--- src/rtl/mem_access_sequencer.sv ---
// Memory access sequencer: arbitrates instruction-fetch and data requests and
// steps MAR/MDR/RAM/IR strobes through one RAM access with an MFC timeout.
module mem_access_sequencer #(
    parameter int TIMEOUT = 16
) (
    input  logic       Clk,
    input  logic       RESET,
    input  logic       fetch_req,
    input  logic       data_req,
    input  logic       data_write,
    input  logic [1:0] data_size,
    input  logic       data_signed,
    input  logic       MFC,
    output logic       MAR_Enable,
    output logic       MDR_Enable,
    output logic       MDR_Mux_select,
    output logic       RAM_enable,
    output logic [5:0] RAM_OpCode,
    output logic       IR_Enable,
    output logic       fetch_done,
    output logic       data_done,
    output logic       busy,
    output logic       timeout_err
);

    typedef enum logic [2:0] {
        IDLE,
        LOAD_MAR,
        WAIT_MFC,
        CAPTURE,
        ERROR
    } state_t;

    localparam int            CW       = $clog2(TIMEOUT + 1);
    localparam logic [CW-1:0] CNT_LAST = CW'(TIMEOUT - 1);

    state_t        state;
    state_t        state_nxt;
    logic [CW-1:0] wait_cnt;
    logic          last_data;
    logic          req_fetch;
    logic          req_write;
    logic [1:0]    req_size;
    logic          req_signed;
    logic          grant_data;
    logic [5:0]    op_latched;

    // On a tie the type not granted last wins; a lone request always wins.
    assign grant_data = data_req && (!fetch_req || !last_data);
    assign op_latched = req_fetch ? 6'b000010 : {2'b00, req_signed, req_write, req_size};

    // NOTE: sequential state uses non-blocking assignments so every register
    // samples pre-edge values regardless of statement order.
    always_ff @(posedge Clk) begin
        if (RESET) begin
            state      <= IDLE;
            wait_cnt   <= '0;
            last_data  <= 1'b0;
            req_fetch  <= 1'b0;
            req_write  <= 1'b0;
            req_size   <= 2'b00;
            req_signed <= 1'b0;
        end else begin
            state <= state_nxt;
            if (state == IDLE && (fetch_req || data_req)) begin
                last_data  <= grant_data;
                req_fetch  <= !grant_data;
                req_write  <= data_write;
                req_size   <= data_size;
                req_signed <= data_signed;
            end
            if (state == LOAD_MAR) begin
                wait_cnt <= '0;
            end else if (state == WAIT_MFC && !MFC) begin
                wait_cnt <= wait_cnt + 1'b1;
            end
        end
    end

    // NOTE: every signal written here gets a default first so no path can
    // leave it unassigned and infer a latch.
    always_comb begin
        state_nxt = state;
        unique case (state)
            IDLE:     if (fetch_req || data_req) state_nxt = LOAD_MAR;
            LOAD_MAR: state_nxt = WAIT_MFC;
            WAIT_MFC: begin
                if (MFC)                        state_nxt = CAPTURE;
                else if (wait_cnt == CNT_LAST)  state_nxt = ERROR;
            end
            CAPTURE:  state_nxt = IDLE;
            ERROR:    state_nxt = ERROR;
            default:  state_nxt = IDLE;
        endcase
    end

    always_comb begin
        MAR_Enable     = 1'b0;
        MDR_Enable     = 1'b0;
        MDR_Mux_select = 1'b0;
        RAM_enable     = 1'b0;
        RAM_OpCode     = 6'b000000;
        IR_Enable      = 1'b0;
        fetch_done     = 1'b0;
        data_done      = 1'b0;
        busy           = (state != IDLE);
        timeout_err    = 1'b0;
        unique case (state)
            LOAD_MAR: begin
                MAR_Enable = 1'b1;
                // Store data enters MDR from the datapath alongside the address.
                if (!req_fetch && req_write) MDR_Enable = 1'b1;
            end
            WAIT_MFC: begin
                RAM_enable = 1'b1;
                RAM_OpCode = op_latched;
            end
            CAPTURE: begin
                if (req_fetch) begin
                    IR_Enable  = 1'b1;
                    fetch_done = 1'b1;
                end else begin
                    data_done = 1'b1;
                    if (!req_write) begin
                        MDR_Enable     = 1'b1;
                        MDR_Mux_select = 1'b1;
                    end
                end
            end
            ERROR:   timeout_err = 1'b1;
            default: ;
        endcase
    end

endmodule

--- config.mk ---
export PLATFORM = asap7
export DESIGN_NAME = mem_access_sequencer
export DESIGN_NICKNAME = d
export VERILOG_FILES = /design/src/rtl/mem_access_sequencer.sv
export SDC_FILE = /design/constraint.sdc
export NUM_CORES = 1
export LEC_CHECK = 0
export BUFFER_PORTS_ARGS = -buffer_cell BUFx2_ASAP7_75t_R
export CORE_MARGIN = 0.75
export CORE_UTILIZATION = 40
export CORNER = TC
export CTS_BUF_LIST = BUFx2_ASAP7_75t_R
export DETAILED_ROUTE_END_ITERATION = 16
export REMOVE_ABC_BUFFERS = 1
export SETUP_SLACK_MARGIN = 2.0
export SLEW_MARGIN = 20
export SYNTH_ARGS = -nofsm -noshare
export SYNTH_HDL_FRONTEND = slang
export SYNTH_SLANG_ARGS = --single-unit
--- constraint.sdc ---
# times in ps, capacitances in fF
create_clock -name Clk -period 440 [get_ports Clk]
set_input_delay 132 -clock Clk [delete_from_list [all_inputs] [get_ports Clk]]
set_output_delay 132 -clock Clk [all_outputs]
set_load 5 [all_outputs]
==> impl_metrics.yaml, run 1 <==
worst_hold_path:
  min_from: "wait_cnt[1]"
  worstHoldPathCells: 2
  worstHoldPathType: "flip-flop to flip-flop"
  holdPathEnd: "wait_cnt[1]"
placement:
  port_buffers: 21
  gp_congestion: 0.474
  post-dp-hpwl_um: 147
setup_path:
  critPathKind: "flip-flop to primary output"
  setup.worst_path.end_class: "primary output"
  start_kind: "flip-flop"
  worst_path_largest_cell_delay_ps: 89
  timing.rr.start: "state[0]"
  arrival_ps: 264
  cp_max_fo: 13
  cpMaxStageDelayCell: "DFFHQNx1"
  cp_top_family: "flip-flops"
  r2r_setup_slack_ps: 200
  crit_path_cell_trace: "INVx1, AND4x2, AND2x2, AO21x1, BUFx2"
  worst-path-buf-inv: 2
  cp_data_required_time_ps: 308
  rr_endpoint: "wait_cnt[2]"
  reg2reg_depth: 4
detailed_routing:
  m2_length_um: 78
  routed_wl_um: 184
  route.detailed.wl_per_inst_um: 1.24
  vias_per_cell: 5.34
  via_count: 790
  drt_first_pass_iters: 2
  drtIter0Drc: 35
  ant_nets: 0
  dr_wl_m4_um: 15
  wl_m3_um: 84
  drc: 0
  dr.max_layer_used: "M5"
sta:
  rsz0062_at_grt: "false"
  tns_ps: 0
  min_period_over_period_pct: 90.0
  fin_crit_ps: 396
  slew_headroom_pct: 71.4
  setup_viol: 0
  fmaxAchievable_mhz: 2520
  hold_violations: 0
  skew_ps: 3.09
  maxSlewViolCount: 0
  worst_slew_pin_slew_ps: 91.5
global_route:
  grt_usage_pct: 5.76
  grt_max_degree: 14
  grt_pass1_wl_um: 319
  grt_pass1_vias: 778
  overflow: 0
cts:
  numCtsBuffers: 3
  htree_num_levels: 1
  cts_setup_buffers: 0
  cts_tree: "done"
  cts.clk_slew.worst_paths_ps: 27
  clock-sinks: 14
  clock_latency_ps: 43
  cts_resized: 0
  clk_path_buf_depth: 2
  ctsHoldBuffers: 0
  clockRootBuffer: "BUFx2"
die:
  dieHeight_um: 6.71
  io_pins: 24
  core_um2: 26.6
  core.rowCount: 19
  die_w_um: 6.71
  initial_core_util_pct: 40.8
  die_area_um2: 45.0
final_layout:
  antenna_cells: 0
  final_util_pct: 50.5
  final_nets: 120
  drive_gt1_share_pct: 43.6
  synthToLayoutAreaGrowth_pct: 23.6
job:
  cap_violations: 0
logic_synthesis:
  ys_ff_latch: 14
  yosysWarnings: 1
  synth.cell_area_um2: 10.9
  synth_cell_types: 27
  yosysSeqAreaShare_pct: 37.6
  syn_inst: 89
  syn_area_per_cell_um2: 0.122
power:
  p_leak_nw: 11.4
  powerDensity_nw_per_um2: 6720
  peakVddDrop_mv: 2.57
outcome:
  status: "finished, final reports clean"
per-layer routing:
| metal | up-vias | GRT usage, % |
|---|---|---|
| M1 | 335 | - |
| M2 | 401 | 13.4 |
| M3 | 41 | 10.3 |
| M4 | 13 | 3.42 |
| M5 | 0 | 1.42 |
| M6 | 0 | 0 |
| M7 | - | 0 |
cells in the final DEF, fill, tap and decap left out, drive strengths merged, types with 3 or more instances in the layout:
master	synthesis	layout
AND3	7	7
NAND2	8	8
DFFHQN	14	14
OR4	5	5
INV	14	15
OA21	3	3
NOR2	6	6
AND2	4	4
BUF	5	24
OA211	7	7
AO21	5	5
area by class of cell:
| cell class | instances | area (um^2) |
|---|---|---|
| Tap cell | 38 | 1.11 |
| Clock buffer | 3 | 0.219 |
| Tie cell | 2 | 0.0875 |
| Timing Repair Buffer | 21 | 1.53 |
| Inverter | 14 | 0.627 |
| Sequential cell | 14 | 4.08 |
| Multi-Input combinational cell | 55 | 5.72 |
| Clock inverter | 1 | 0.0583 |
| Fill cell | 158 | 13.2 |
where the power goes:
group          leakage, nW  internal [mW]  switching [mW]
combinational         8.06         0.0106          0.0137
sequential            3.13         0.0416         0.00395
clock                0.256        0.00762          0.0128
state kept, by name, indices dropped and copies added (netlist names):
| register | count |
|---|---|
| last_data | 1 |
| req_fetch | 1 |
| req_signed | 1 |
| req_size | 2 |
| req_write | 1 |
| state | 3 |
| wait_cnt | 5 |
worst max-delay path by stage:
stage               slack, ps    endpoint  startpoint  depth (start not counted)
floorplan                  81  MDR_Enable    state[1]                          4
global placement           99  MDR_Enable    state[1]                          5
detailed placement         95  MDR_Enable    state[1]                          5
CTS                        43  MDR_Enable    state[1]                          5
global route               33  MDR_Enable    state[1]                          5
finish                     44  MDR_Enable    state[1]                          5
cells by family after synthesis:
| group | Yosys count | share of synthesized area, % |
|---|---|---|
| flip-flops | 14 | 37.6 |
| AND/OR/NAND/NOR | 36 | 33.0 |
| buffers and inverters | 19 | 9.40 |
| other | 1 | 0.403 |
| AO/OA/AOI/OAI | 17 | 16.5 |
| XOR/XNOR | 2 | 3.09 |
synth_stat cells:
cell | instances | area share [%]
DFFHQNx1 | 14 | 38
INVx1 | 13 | 5.2
NAND2x1 | 7 | 5.6
OA211x2 | 7 | 7.5
NOR2x1 | 6 | 4.8
AND3x1 | 5 | 4.0
AO21x1 | 5 | 4.0
AND2x2 | 3 | 2.4
BUFx2 | 3 | 2.0
OA21x2 | 3 | 2.8
OR4x1 | 3 | 2.8
BUFx3 | 2 | 1.6
OR3x1 | 2 | 1.6
OR4x2 | 2 | 2.1
OR5x1 | 2 | 2.1
AND2x4 | 1 | 1.3
AND3x2 | 1 | 0.94
AND3x4 | 1 | 1.9
AND4x2 | 1 | 1.1
AOI21x1 | 1 | 1.1
INVx2 | 1 | 0.54
NAND2x2 | 1 | 1.3
OAI21x1 | 1 | 1.1
OR2x2 | 1 | 0.81
TIELOx1 | 1 | 0.40
XNOR2x1 | 1 | 1.6
XOR2x2 | 1 | 1.5
worst min-delay path, cell delays in order (launching register included):
cell and delay (ps):
DFFHQNx1 59, NAND2x1 11, AND3x1 15
through the flow:
step	setup slack, ps	hold slack [ps]	area [um^2]	total power, mW	instances
after floorplan	81.5	65.7	10.5	0.0657	85
after global placement	98.9	69.0	13.2	0.0714	144
after detailed placement	95.3	68.1	13.2	0.0715	144
after CTS	43.1	68.0	13.4	0.0907	148
after global routing	33.0	72.8	13.4	0.0936	148
final	43.9	68.0	13.4	0.0902	148
Power figures use the tool's default switching activity.
==> run 2, diff against run 1 <==
BUFFER_PORTS_ARGS = -buffer_cell BUFx3_ASAP7_75t_R   (was -buffer_cell BUFx2_ASAP7_75t_R)
CORE_ASPECT_RATIO = 0.6   (was not set)
==> impl_metrics.yaml, run 2 (same netlist as run 1, synthesis figures left out) <==
detailed_routing:
  dr_wl_m4_um: 24
  ant_nets: 0
  drt_first_pass_iters: 2
  routed_wl_um: 200
  vias_per_cell: 5.77
  drc: 0
  via_count: 791
  m2_length_um: 85
  drtIter0Drc: 6
  route.detailed.wl_per_inst_um: 1.46
  wl_m3_um: 79
final_layout:
  top_regs: "wait_cnt (5), state (3), req_size (2)"
  stdcell_count: 137
  antenna_cells: 0
  drive_gt1_share_pct: 43.1
  synthToLayoutAreaGrowth_pct: 23.2
  layout_commonest_cell: "BUFx3"
  regMostFlops: "wait_cnt"
  final_nets: 120
  mostFrequentLayoutCells: "21 x BUFx3, 14 x DFFHQNx1, 13 x INVx1"
  fillers: 155
  largest_reg_flops: 5
cts:
  clock-sinks: 14
  cts_setup_buffers: 0
  numCtsBuffers: 3
  cts_tree: "done"
  ctsHoldBuffers: 0
  cts.clk_slew.worst_paths_ps: 25
  clockRootBuffer: "BUFx2"
  cts_resized: 0
  clk_path_buf_depth: 2
  htree_num_levels: 1
  clock_latency_ps: 42
placement:
  port_buffers: 21
  dpl.cell_count: 134
  post-dp-hpwl_um: 160
  gp_congestion: 0.523
setup_path:
  setup.worst_path.end_class: "primary output"
  crit_end: "MDR_Enable"
  rr_endpoint: "req_size[0]"
  timing.rr.start: "state[1]"
  crit_start: "state[1]"
  arrival_ps: 262
  critPathKind: "flip-flop to primary output"
  cp_max_fo: 13
  cp_data_required_time_ps: 308
  reg2reg_depth: 4
  start_kind: "flip-flop"
  r2r_setup_slack_ps: 197
sta:
  rsz0062_at_grt: "false"
  min_period_over_period_pct: 89.6
  fin_crit_ps: 394
  hold_violations: 0
  setup_viol: 0
  fmaxAchievable_mhz: 2540
  maxSlewViolCount: 0
  slew_headroom_pct: 70.7
  whs_ps: 68.8
  worst_slew_pin_slew_ps: 93.9
  tns_ps: 0
  skew_ps: 2.67
die:
  core.rowCount: 14
  die_area_um2: 45.5
  die_w_um: 8.23
  io_pins: 24
  core_um2: 25.3
  dieHeight_um: 5.54
  initial_core_util_pct: 42.9
worst_hold_path:
  worstHoldPathType: "flip-flop to flip-flop"
outcome:
  status: "finished, final reports clean"
power:
  p_leak_nw: 12.4
  peakVddDrop_mv: 1.43
  powerDensity_nw_per_um2: 6730
global_route:
  grt_pass1_wl_um: 332
  overflow: 0
  grt_max_degree: 14
  grt_usage_pct: 6.10
  grt_pass1_vias: 802
job:
  cap_violations: 0
==> run 2: worst min-delay path by stage <==
stage / end / depth (start not counted) / from / slack (ps)
floorplan: wait_cnt[1] / 2 / wait_cnt[1] / 66
global placement: wait_cnt[1] / 2 / wait_cnt[1] / 69
detailed placement: wait_cnt[1] / 2 / wait_cnt[1] / 69
CTS: wait_cnt[1] / 2 / wait_cnt[1] / 69
global route: wait_cnt[1] / 2 / wait_cnt[1] / 72
finish: wait_cnt[1] / 2 / wait_cnt[1] / 69
==> run 2: through the flow <==
step | setup WS, ps | power (mW) | area [um^2] | utilization [%]
CTS | 46.2 | 0.0905 | 13.4 | 52.9
global placement | 101 | 0.0727 | 13.2 | 52.0
detailed placement | 97.5 | 0.0729 | 13.2 | 52.0
finish | 45.7 | 0.0901 | 13.4 | 52.9
floorplan | 81.5 | 0.0657 | 10.5 | -
global route | 35.2 | 0.0932 | 13.4 | 52.9
==> run 2: final cells by class <==
class                   instances  area, um^2  share of cell area (%)
flip-flops and latches         14        4.08                    30.5
inverters                      14       0.627                    4.68
multi-input cells              55        5.72                    42.7
well taps                      28       0.816                    6.10
tie cells                       2      0.0875                   0.654
clock buffers                   3       0.219                    1.63
repair buffers                 21        1.84                    13.7
==> run 2: critical path: stages (launching register included) <==
cell and delay, ps:
DFFHQNx1 90, INVx1 28, AND4x2 40, AND2x2 23, AO21x1 16, BUFx3 23
==> run 2: report_power, final <==
part           switching (mW)  internal, mW
Sequential            0.00397        0.0416
Combinational          0.0139        0.0118
Clock                  0.0117       0.00708
Total                  0.0295        0.0605
==> run 2: routing by layer <==
layer | GRT usage (%) | vias up | part of all wire [%]
M3 | 9.55 | 46 | 40
M7 | 0 | - | 0
M6 | 0 | 0 | 0
M1 | - | 334 | -
M2 | 14.0 | 392 | 43
M4 | 4.02 | 19 | 12
M5 | 2.62 | 0 | 5.5
==> run 3, diff against run 2 <==
ABC_AREA = 1   (was not set)
==> impl_metrics.yaml, run 3 <==
outcome:
  status: "finished, final reports clean"
placement:
  gp_congestion: 0.522
  place_ws_ps: 103
  port_buffers: 21
  post-dp-hpwl_um: 168
job:
  cap_violations: 0
final_layout:
  antenna_cells: 0
  final_util_pct: 50.7
  largest_reg_flops: 5
  regMostFlops: "wait_cnt"
  drive_gt1_share_pct: 33.6
  top_regs: "wait_cnt (5), state (3), req_size (2)"
  fillers: 176
  layout_commonest_cell: "BUFx3"
  synthToLayoutAreaGrowth_pct: 17.6
  final_nets: 130
  mostFrequentLayoutCells: "21 x BUFx3, 15 x AOI21x1, 14 x DFFHQNx1"
setup_path:
  start_kind: "flip-flop"
  cp_data_required_time_ps: 308
  setup.worst_path.end_class: "primary output"
  crit_end: "RAM_OpCode[2]"
  critPathKind: "flip-flop to primary output"
  reg2reg_depth: 5
  timing.rr.start: "state[2]"
  r2r_setup_slack_ps: 196
  arrival_ps: 255
  crit_start: "state[2]"
  rr_endpoint: "state[0]"
  cp_max_fo: 11
sta:
  setup_slack_ps: 53.5
  hold_violations: 0
  tns_ps: 0
  min_period_over_period_pct: 87.8
  fmaxAchievable_mhz: 2590
  whs_ps: 62.2
  fin_crit_ps: 387
  maxSlewViolCount: 0
  worst_slew_pin_slew_ps: 89.9
  setup_viol: 0
  skew_ps: 2.75
  slew_headroom_pct: 71.9
  rsz0062_at_grt: "false"
worst_hold_path:
  worstHoldPathType: "flip-flop to flip-flop"
  min_from: "last_data"
cts:
  clock_latency_ps: 42
  cts.clk_slew.worst_paths_ps: 25
  clk_path_buf_depth: 2
  ctsHoldBuffers: 0
  htree_num_levels: 1
  cts_setup_buffers: 0
  cts_tree: "done"
  clock-sinks: 14
  cts_resized: 0
  numCtsBuffers: 3
  clockRootBuffer: "BUFx2"
power:
  comb_power_share_pct: 46.6
  pwr-share-clk_pct: 13.3
  powerDensity_nw_per_um2: 9620
  p_sw_share_pct: 43.7
  internal_power_uw: 80.5
  p_leak_nw: 12.9
  peakVddDrop_mv: 1.61
  power_frac_seq_pct: 40.1
  power.switching_uw: 62.5
die:
  core.rowCount: 15
  io_pins: 24
  initial_core_util_pct: 43.1
  core_um2: 29.3
  dieHeight_um: 5.85
  die_w_um: 8.76
  die_area_um2: 51.3
detailed_routing:
  via_count: 854
  routed_wl_um: 204
  ant_nets: 0
  drtIter0Drc: 3
  route.detailed.wl_per_inst_um: 1.37
  drt_first_pass_iters: 2
  drc: 0
  vias_per_cell: 5.73
logic_synthesis:
  async_flop_share_pct: 0
  synth_most_common_cell: "AOI21x1"
  yosysSeqAreaShare_pct: 32.3
  syn_area_per_cell_um2: 0.125
  synth_ff_type: "DFFHQNx1"
  ys_top_cells_by_area: "DFFHQNx1 32%, AOI21x1 14%, NAND2x1 7.6%"
  syn_inst: 101
  yosysWarnings: 1
  ys_ff_latch: 14
  yosysTopAreaCell: "DFFHQNx1"
  synth_cell_types: 23
  synth_top_area_share_pct: 32.3
  synth_common_cells: "15 x AOI21x1, 14 x DFFHQNx1, 12 x INVx1"
  synth.cell_area_um2: 12.6
global_route:
  grt_usage_pct: 5.35
  grt_pass1_wl_um: 342
  grt_pass1_vias: 831
  grt_max_degree: 12
  overflow: 0
## run 3: changes by cell type after synthesis, sizes merged, moves of 3 or more
cell | before | now
OA211 | 7 | 0
OR4 | 5 | 0
NAND2 | 8 | 13
NOR3 | 0 | 3
AOI21 | 1 | 15
OAI21 | 1 | 4
AND3 | 7 | 4
NOR2 | 6 | 9
## run 3: kinds of logic after synthesis
logic type,after synthesis,share of synthesized area [%]
AND/OR/NAND/NOR,35,28.0
AO/OA/AOI/OAI,29,26.3
buffers and inverters,20,10.5
flip-flops,14,32.3
XOR/XNOR,2,2.54
other,1,0.346
## run 3: final cells by class
type,count,area [um^2],share of cell area (%)
tie cells,2,0.0875,0.588
multi-input cells,66,7.19,48.3
repair buffers,21,1.84,12.4
clock buffers,3,0.219,1.47
inverters,13,0.583,3.92
well taps,30,0.875,5.88
flip-flops and latches,14,4.08,27.5
## run 3: stage by stage
stage | std cells | total power, mW | area, um^2
after floorplan | 95 | 0.111 | 11.9
after global placement | 146 | 0.126 | 14.7
after detailed placement | 146 | 0.126 | 14.7
after CTS | 149 | 0.144 | 14.9
after global routing | 149 | 0.149 | 14.9
final | 149 | 0.143 | 14.9
## run 3: worst min path at each step
stage	to	slack (ps)	cells after the start
6_report	last_data	62	1
5_1_grt	last_data	66	1
4_1_cts	last_data	63	1
3_5_place_dp	last_data	62	1
3_3_place_gp	last_data	62	1
2_1_floorplan	last_data	59	1
## run 3: power groups by stage
| stage | combinational [mW] | clock [mW] | sequential [mW] |
|---|---|---|---|
| 6_report | 0.0666 | 0.0190 | 0.0574 |
| 5_1_grt | 0.0702 | 0.0208 | 0.0581 |
| 4_1_cts | 0.0673 | 0.0196 | 0.0574 |
| 3_5_place_dp | 0.0671 | 0 | 0.0591 |
| 3_3_place_gp | 0.0669 | 0 | 0.0589 |
| 2_1_floorplan | 0.0522 | 0 | 0.0584 |
## run 3: routing by layer
metal  track usage, %  wire (um)  up-vias
M7                  0          0        -
M2               13.1         97      442
M4               3.12         21       15
M5               1.57          7        0
M1                  -          -      359
M3               8.59         78       38
M6                  0          0        0
## run 3: critical path, cell delays in order (launching register included)
cell	delay [ps]
DFFHQNx1	73
NAND2x1	33
NOR2x1	45
AND2x2	38
BUFx3	23
